## src/rtl/trisc_datapath_if.sv

```systemverilog
// Sequencer/memory-side bus of the TRISC datapath: control word and memory
// read data in, memory address/data/strobes plus decode and flags out.
interface trisc_datapath_if #(
    parameter int DW = 12
);
    logic [15:0]   control;
    logic [DW-1:0] mem_rdata;
    logic [7:0]    mem_addr;
    logic [DW-1:0] mem_wdata;
    logic          mem_re;
    logic          mem_we;
    logic [10:0]   op;
    logic          zero;
    logic          carry;

    modport master (
        output control,
        output mem_rdata,
        input  mem_addr,
        input  mem_wdata,
        input  mem_re,
        input  mem_we,
        input  op,
        input  zero,
        input  carry
    );

    modport slave (
        input  control,
        input  mem_rdata,
        output mem_addr,
        output mem_wdata,
        output mem_re,
        output mem_we,
        output op,
        output zero,
        output carry
    );
endinterface

```

## src/rtl/trisc_datapath.sv

```systemverilog
// TRISC accumulator datapath: PC, MAR, MDR, IR, ACC, B and carry flag,
// steered by a 16-bit control word; opcode one-hot decode fed back.
module trisc_datapath #(
    parameter int DW = 12
) (
    input  logic              CLK,
    input  logic              CLR,
    trisc_datapath_if.slave   bus
);

    // Opcode k in 1..11 maps to bit (11-k); everything else decodes to none.
    function automatic logic [10:0] decode_op(input logic [3:0] opc);
        logic [10:0] r;
        case (opc)
            4'd1:    r = 11'b100_0000_0000;
            4'd2:    r = 11'b010_0000_0000;
            4'd3:    r = 11'b001_0000_0000;
            4'd4:    r = 11'b000_1000_0000;
            4'd5:    r = 11'b000_0100_0000;
            4'd6:    r = 11'b000_0010_0000;
            4'd7:    r = 11'b000_0001_0000;
            4'd8:    r = 11'b000_0000_1000;
            4'd9:    r = 11'b000_0000_0100;
            4'd10:   r = 11'b000_0000_0010;
            4'd11:   r = 11'b000_0000_0001;
            default: r = 11'b000_0000_0000;
        endcase
        return r;
    endfunction

    logic [15:0]   ctrl_s;
    logic          mem_re_s;
    logic          mem_we_s;
    logic          mar_lock_s;
    logic [DW:0]   sum_s;
    logic [DW-1:0] inc_s;
    logic          acc_ones_s;
    logic          unused_ctrl_s;

    logic [7:0]    pc_q,  pc_d;
    logic [7:0]    mar_q, mar_d;
    logic [DW-1:0] mdr_q, mdr_d;
    logic [DW-1:0] ir_q,  ir_d;
    logic [DW-1:0] acc_q, acc_d;
    logic [DW-1:0] b_q,   b_d;
    logic          cy_q,  cy_d;

    assign ctrl_s        = bus.control;
    assign unused_ctrl_s = ^{ctrl_s[15], ctrl_s[13], ctrl_s[12]};

    // A write request overrides a simultaneous read; MAR freezes during any access.
    assign mem_we_s   = ctrl_s[5];
    assign mem_re_s   = ctrl_s[4] & ~ctrl_s[5];
    assign mar_lock_s = ctrl_s[4] | ctrl_s[5];

    assign sum_s      = {1'b0, acc_q} + {1'b0, b_q};
    assign inc_s      = acc_q + {{(DW-1){1'b0}}, 1'b1};
    assign acc_ones_s = &acc_q;

    // Next-state selection for every register from pre-edge values.
    always_comb begin
        pc_d  = pc_q;
        mar_d = mar_q;
        mdr_d = mdr_q;
        ir_d  = ir_q;
        acc_d = acc_q;
        b_d   = b_q;
        cy_d  = cy_q;

        if (ctrl_s[0]) begin
            pc_d = 8'h00;
        end else if (ctrl_s[1]) begin
            pc_d = ir_q[7:0];
        end else if (ctrl_s[2]) begin
            pc_d = pc_q + 8'h01;
        end else begin
            pc_d = pc_q;
        end

        if (mar_lock_s) begin
            mar_d = mar_q;
        end else if (ctrl_s[3]) begin
            mar_d = pc_q;
        end else if (ctrl_s[6]) begin
            mar_d = ir_q[7:0];
        end else begin
            mar_d = mar_q;
        end

        if (mem_re_s) begin
            mdr_d = bus.mem_rdata;
        end else begin
            mdr_d = mdr_q;
        end

        if (ctrl_s[7]) begin
            ir_d = mdr_q;
        end else begin
            ir_d = ir_q;
        end

        // CY only moves on clear, add and increment; a plain load keeps it.
        if (ctrl_s[8]) begin
            acc_d = {DW{1'b0}};
            cy_d  = 1'b0;
        end else if (ctrl_s[10]) begin
            acc_d = sum_s[DW-1:0];
            cy_d  = sum_s[DW];
        end else if (ctrl_s[9]) begin
            acc_d = inc_s;
            cy_d  = acc_ones_s;
        end else if (ctrl_s[11]) begin
            acc_d = mdr_q;
            cy_d  = cy_q;
        end else begin
            acc_d = acc_q;
            cy_d  = cy_q;
        end

        if (ctrl_s[14]) begin
            b_d = mdr_q;
        end else begin
            b_d = b_q;
        end
    end

    // State registers with asynchronous clear.
    always_ff @(posedge CLK or negedge CLR) begin
        if (!CLR) begin
            pc_q  <= 8'h00;
            mar_q <= 8'h00;
            mdr_q <= {DW{1'b0}};
            ir_q  <= {DW{1'b0}};
            acc_q <= {DW{1'b0}};
            b_q   <= {DW{1'b0}};
            cy_q  <= 1'b0;
        end else begin
            pc_q  <= pc_d;
            mar_q <= mar_d;
            mdr_q <= mdr_d;
            ir_q  <= ir_d;
            acc_q <= acc_d;
            b_q   <= b_d;
            cy_q  <= cy_d;
        end
    end

    assign bus.mem_addr  = mar_q;
    assign bus.mem_wdata = acc_q;
    assign bus.mem_re    = mem_re_s;
    assign bus.mem_we    = mem_we_s;
    assign bus.op        = decode_op(ir_q[DW-1:DW-4]);
    assign bus.zero      = (acc_q == {DW{1'b0}});
    assign bus.carry     = cy_q;

endmodule

```

## src/flat_wrapper.sv

```systemverilog
// flat-port wrapper written by rule: the top's interface ports become plain ports
module trisc_datapath_flat 
#(
    parameter int DW = 12
)
  (CLK, CLR, bus_control, bus_mem_rdata, bus_mem_addr, bus_mem_wdata, bus_mem_re, bus_mem_we, bus_op, bus_zero, bus_carry);
  trisc_datapath_if #(.DW(DW)) bus_i ();
  input  logic CLK;
  input  logic CLR;
  input wire logic [$bits(bus_i.control)-1:0] bus_control;
  input wire logic [$bits(bus_i.mem_rdata)-1:0] bus_mem_rdata;
  output wire logic [$bits(bus_i.mem_addr)-1:0] bus_mem_addr;
  output wire logic [$bits(bus_i.mem_wdata)-1:0] bus_mem_wdata;
  output wire logic [$bits(bus_i.mem_re)-1:0] bus_mem_re;
  output wire logic [$bits(bus_i.mem_we)-1:0] bus_mem_we;
  output wire logic [$bits(bus_i.op)-1:0] bus_op;
  output wire logic [$bits(bus_i.zero)-1:0] bus_zero;
  output wire logic [$bits(bus_i.carry)-1:0] bus_carry;
  assign bus_i.control = bus_control;
  assign bus_i.mem_rdata = bus_mem_rdata;
  assign bus_mem_addr = bus_i.mem_addr;
  assign bus_mem_wdata = bus_i.mem_wdata;
  assign bus_mem_re = bus_i.mem_re;
  assign bus_mem_we = bus_i.mem_we;
  assign bus_op = bus_i.op;
  assign bus_zero = bus_i.zero;
  assign bus_carry = bus_i.carry;
  trisc_datapath #(.DW(DW)) u_core (.CLK(CLK), .CLR(CLR), .bus(bus_i));
endmodule
```

## config.mk

```make
export PLATFORM = asap7
export DESIGN_NAME = trisc_datapath_flat
export DESIGN_NICKNAME = d
export VERILOG_FILES = /design/src/rtl/trisc_datapath_if.sv /design/src/rtl/trisc_datapath.sv /design/src/flat_wrapper.sv
export SDC_FILE = /design/constraint.sdc
export NUM_CORES = 1
export LEC_CHECK = 0
export BUFFER_PORTS_ARGS = -buffer_cell BUFx3_ASAP7_75t_R
export CAP_MARGIN = 20
export CELL_PAD_IN_SITES_DETAIL_PLACEMENT = 0
export CELL_PAD_IN_SITES_GLOBAL_PLACEMENT = 1
export CORE_MARGIN = 3
export CORE_UTILIZATION = 47
export CORNER = TC
export CTS_CLUSTER_SIZE = 30
export DETAILED_ROUTE_END_ITERATION = 10
export GPL_TIMING_DRIVEN = 0
export MAX_ROUTING_LAYER = M5
export PLACE_DENSITY = 0.93
export SETUP_SLACK_MARGIN = 2.0
export SLEW_MARGIN = 40
export SYNTH_ARGS = -nofsm -noshare
export SYNTH_HDL_FRONTEND = slang
export SYNTH_SLANG_ARGS = --single-unit
```

## constraint.sdc

```tcl
# times in ps, capacitances in fF
create_clock -name CLK -period 370 [get_ports CLK]
set_input_delay 18.5 -clock CLK [delete_from_list [all_inputs] [get_ports CLK]]
set_output_delay 18.5 -clock CLK [all_outputs]
set_load 1 [all_outputs]
```

# [After elaboration in Yosys (flattened, before gate mapping)]
# Memories as Yosys holds them, arrays and structs flattened.
# Index checks and enable logic that the tools add are counted.
[word_totals] register_bits=65 latchBits=0 mem_bits_rw=0 romBits=176 input_bits=30 out_inout_bits=35 word_cells=34 n_memories=1
[memory_table] memory="(no name shown)" words=16 width=11 read_ports=1 rd_ports_with_merged_regs=0 write_ports=0 line_no="trisc_datapath.sv:14" rtl="case (opc)"
[op_classes] n_addsub=3 multipliers=0 div_mod_pow=0 magnitude_cmp=0 eq_ne=0 n_shift=0 muxes=12 bitwise=4 n_reduce_logical=7
[ops] operator="two-way mux 12 bit" count=4
[ops] operator="two-way mux 8 bit" count=5
[ops] operator="adder 12 x 12 -> 13 bit" count=1
[ops] operator="adder 12 x 1 -> 12 bit (second input constant)" count=1
[ops] operator="zero test 12 bit" count=1
[ops] operator="AND reduction 12 bit" count=1
[ops] operator="adder 8 x 1 -> 8 bit (second input constant)" count=1
[ops] operator="nonzero test 3 bit" count=2
[ops] operator="nonzero test 4 bit" count=1
[ops] operator="two-way mux 1 bit" count=3
[ops] operator="inverter 1 bit" count=2
[ops] operator="AND reduction 2 bit" count=1
[ops] operator="nonzero test 2 bit" count=1
[ops] operator="AND 1 bit" count=1
[ops] operator="OR 1 bit" count=1

# [Longest topological paths before layout]
[depth] word_depth=4 depth_mapped=9 ltp_nobuf=8

# [Least setup slack after synthesis]
# Ideal clock, no wire load.
[synth_timing] kind="register to register" startpoint="register u_core.acc_q[4], in the netlist u_core.bus.mem_wdata[4]" endpoint="register u_core.cy_q, in the netlist u_core.bus.carry" setup_ps=21.5 arrival_ps=317.4 required_time_ps=348.5 slack_ps=31.1 path_stages_with_launch=8 path_buffers=1 period_less_slack_ps=338.9 cell_sequence="DFFASRHQNx1 BUFx3 OR5x1 OR5x1 OR3x1 OR3x1 AOI21x1 AO32x1"
[synth_via] elab_chain_len=4 word_cells_on_any_way=5 cone_classes="1 x add/sub; 3 x mux; 1 x reduce/logical"
[synth_rtl] item="start, declared" line_no="trisc_datapath.sv:44" rtl="logic [DW-1:0] acc_q, acc_d;"
[synth_rtl] item="start signal, assigned" line_no="trisc_datapath.sv:134" rtl="acc_q <= {DW{1'b0}};"
[synth_rtl] item="branches (longest 2 deep; another with adder 12 x 12 -> 13 bit)"
[synth_rtl] item="two-way mux 1 bit (*)" line_no="trisc_datapath.sv:106" rtl="end else if (ctrl_s[10]) begin"
[synth_rtl] item="two-way mux 1 bit (*)" line_no="trisc_datapath.sv:103" rtl="if (ctrl_s[8]) begin"
[synth_rtl] item="end signal, assigned" line_no="trisc_datapath.sv:144" rtl="cy_q <= cy_d;"
[synth_rtl] item="end, declared" line_no="trisc_datapath.sv:46" rtl="logic cy_q, cy_d;"
# Every way passes the cells marked *. The select of a mux whose other input is x is not followed.
# A chain may end at the register's enable or synchronous reset.

# [Worst setup path after layout]
[layout_timing] startpoint="register u_core.acc_q[3], in the netlist u_core.bus.mem_wdata[3]" endpoint="register u_core.cy_q, in the netlist u_core.bus.carry"
# Same word-level chain as after synthesis.

==> results.py <==
metrics = {
    "floorplanning": {
        "fp.dieArea_sq_um": 307,
        "die_w_um": 17.5,
        "core_region_area_sq_um": 127,
        "rows": 41,
        "die_h_um": 17.5,
        "io_pins": 65,
        "start_util_pct": 49.1,
    },
    "worst_setup_path": {
        "criticalPathCategory": "flop to flop",
        "path_buf_inv": 1,
        "slowest_delay_ps": 69,
        "critPathSlowestCell": "OR5x1",
        "cp-start-kind": "flop",
        "critPathMaxFanout": 8,
        "crit_arrival_ps": 409,
        "worstPathCellList": "BUFx3 -> OR5x1 -> OR5x1 -> OR3x1 -> OR3x1 -> AOI21x1 -> AO32x1",
        "cp_top_family": "simple AND/OR/NAND/NOR gates",
        "crit_path_end_kind": "flop",
        "critPathRequiredTime_ps": 416,
    },
    "timing": {
        "finalSetupTns_ps": 0,
        "hold_violations": 0,
        "clock.fmax_mhz": 2750,
        "max_slew.worst_pin.slew_ps": 75.1,
        "fin_worst_skew_ps": 4.24,
        "rsz0062_at_grt": "no",
        "drv_slew": 0,
        "setup_viol": 0,
        "layout_setup_ws_ps": 6.78,
        "max_slew_margin_pct": 76.5,
        "period_needed_ps": 363,
        "finalCritPeriodShare_pct": 98.2,
    },
    "layout": {
        "drive_gt1_share_pct": 40.4,
        "diodes": 0,
        "fin_nets": 670,
        "fillerInstances": 667,
        "syn2layout_area_growth_pct": 25.2,
    },
    "cts": {
        "clock_latency_ps": 63,
        "ctsResizeCount": 0,
        "tritoncts": "done",
        "clkSinkCount": 65,
        "cts_buffers": 9,
        "clockBufferDepth": 2,
        "clk_pin_slew_ps": 26,
        "cts_root_buf": "BUFx4",
        "htreeDepth": 3,
    },
    "drt": {
        "firstDrtPassIters": 4,
        "drt_iter0_drc": 90,
        "wl_um": 1450,
        "vias_per_cell": 6.59,
        "drt-m2-wl_um": 510,
        "drcViolationCount": 0,
        "top_layer": "M5",
        "wl_m4_um": 173,
        "vias": 4781,
        "route.m3.wl_um": 711,
        "post_drt_wl_per_cell_um": 1.99,
        "drtAntennaViolNets": 0,
    },
    "global_route": {
        "grt-ovfl-total": 0,
        "grt_pass1_wl_um": 2260,
        "grt_usage_pct": 7.48,
        "grt_max_degree": 29,
        "grt_pass1_vias": 4394,
    },
    "status": {
        "outcome": "complete, no violations",
    },
    "placement": {
        "dp_slack_ps": 10.2,
        "io_buffer_count": 57,
        "gp_congestion": 0.611,
        "dpl.hpwl_um": 1120,
    },
    "synth": {
        "yosysWarnings": 1,
        "synth_xor_area_share_pct": 7.47,
        "syn_inst": 465,
        "synth-seq-area-share_pct": 39.6,
        "synth.cell_area_sq_um": 62.3,
        "synth_compound_area_share_pct": 20.3,
        "synth_comb_area_leader": "simple AND/OR/NAND/NOR gates",
        "ys_seq_elements": 65,
        "synth.distinct_cells": 33,
        "synthSimpleGateAreaFrac_pct": 23.5,
        "syn_avg_cell_area_sq_um": 0.134,
        "synth-adder-area-share_pct": 1.59,
    },
    "power": {
        "cellLeakagePower_nw": 53.6,
        "ir_drop_mv": 2.51,
        "pwr_density_cell_mw_per_mm2": 9040,
        "total_power_w": 0.000705,
    },
    "hold_path": {
        "hold_class": "input port to flop",
    },
    "run": {
        "max-cap-violations": 0,
    },
}
==> worst reg2reg max path, stage by stage (launching register included) <==
cell	delay, ps
DFFASRHQNx1	59
BUFx3	29
OR5x1	70
OR5x1	68
OR3x1	44
OR3x1	37
AOI21x1	14
AO32x1	27
==> layer usage <==
metal / track usage [%] / vias to the layer above
M1: - / 1835
M2: 12.5 / 2616
M3: 11.5 / 278
M4: 2.16 / 52
M5: 1.67 / 0
M6: - / 0
M7: - / -
==> through the flow <==
stage / instance area, sq um / utilization [%] / instances / hold slack, ps
2_1_floorplan: 65.1 / - / 529 / -2.66
3_3_place_gp: 72.5 / 57.2 / 668 / 41.7
3_5_place_dp: 73.1 / 57.7 / 670 / 20.5
4_1_cts: 77.7 / 61.3 / 722 / 0.192
5_1_grt: 78.0 / 61.5 / 726 / 0.574
6_report: 78.0 / 61.5 / 726 / 4.25
==> power breakdown <==
part           leakage, nW  internal, W  switching (W)
combinational         40.4     0.000171       0.000141
clock                 2.11    0.0000647      0.0000879
sequential            11.1     0.000205      0.0000357
==> worst paths after layout <==
| check | to | from | slack (ps) | depth (start not counted) |
|---|---|---|---|---|
| hold reg to reg | u_core.pc_q[1] | u_core.ir_q[1] | 72 | 3 |
| setup / recovery | u_core.bus.carry | u_core.bus.mem_wdata[3] | 7 | 7 |
| hold / removal | u_core.mdr_q[11] | bus_mem_rdata[11] | 4 | 4 |
| setup reg to reg | u_core.bus.carry | u_core.bus.mem_wdata[3] | 7 | 7 |
| min in group asynchronous | u_core.bus.mem_addr[1] | CLR | 16 | 5 |
| max in group asynchronous | u_core.ir_q[6] | CLR | 254 | 7 |
==> cell usage in the layout, fill, tap and decap left out, types with 10 or more instances in the layout <==
| cell type | Yosys | layout |
|---|---|---|
| NOR2x1 | 40 | 40 |
| BUFx3 | 3 | 62 |
| AND3x1 | 10 | 10 |
| AND2x2 | 14 | 14 |
| OA21x2 | 44 | 44 |
| OAI21x1 | 10 | 10 |
| XNOR2x2 | 23 | 23 |
| NAND2x1 | 50 | 50 |
| AO21x1 | 31 | 31 |
| OR3x1 | 15 | 15 |
| AND4x1 | 14 | 14 |
| INVx1 | 54 | 54 |
| DFFASRHQNx1 | 65 | 65 |
| TIEHIx1 | 1 | 65 |
| BUFx2 | 28 | 66 |
==> sequential cells by signal (all words and copies together), names as in the netlist <==
signal                cells
u_core.bus.carry          1
u_core.bus.mem_wdata     12
u_core.b_q               12
u_core.pc_q               8
u_core.ir_q              12
u_core.mdr_q             12
u_core.bus.mem_addr       8
==> logic make-up after synthesis <==
family,after synthesis
XOR/XNOR,29
adder cells (fa/ha/maj),7
flip-flops,65
buffers and inverters,85
AND/OR/NAND/NOR,162
AO/OA/AOI/OAI,116
other,1
==> timing repair <==
item / in CTS / in global routing
setup buffers: 0 / 2
hold buffers: 36 / 2
endpoints found under the hold margin: 67 / 5
endpoints found under the setup margin: 0 / 1
==> cell usage after synthesis (all sizes together) <==
master | number | share of area, %
OA21 | 44 | 7.2
XOR2 | 6 | 1.5
AND2 | 14 | 2.0
AO211 | 1 | 0.37
OR2 | 8 | 1.1
DFFASRHQN | 65 | 40
OA221 | 2 | 0.75
OR3 | 15 | 2.1
AOI21 | 4 | 0.75
FA | 1 | 0.33
NAND2 | 50 | 7.0
OR5 | 4 | 0.75
AO221 | 2 | 0.47
AND4 | 14 | 2.3
OAI22 | 2 | 0.47
XNOR2 | 23 | 5.9
INV | 54 | 3.8
AO32 | 8 | 1.5
AND5 | 1 | 0.19
AND3 | 10 | 1.4
TIEHI | 1 | 0.070
MAJ | 6 | 1.3
OA222 | 1 | 0.28
AO21 | 31 | 4.4
NOR2 | 40 | 5.6
NAND3 | 1 | 0.26
BUF | 31 | 3.7
OA211 | 6 | 1.1
OA22 | 3 | 0.70
OAI21 | 10 | 1.9
AO22 | 2 | 0.42
OR4 | 5 | 0.82
==> layout make-up <==
class | instances | area, sq um | share of cell area (%)
plain buffers | 31 | 2.30 | 2.95
clock buffers | 10 | 1.12 | 1.44
clock inverters | 6 | 0.802 | 1.03
inverters | 54 | 2.36 | 3.03
multi-input cells | 314 | 32.9 | 42.2
flip-flops and latches | 65 | 24.6 | 31.6
well taps | 82 | 2.39 | 3.07
tie cells | 65 | 2.84 | 3.65
repair buffers | 99 | 8.57 | 11.0
Power figures use the tool's default switching activity.
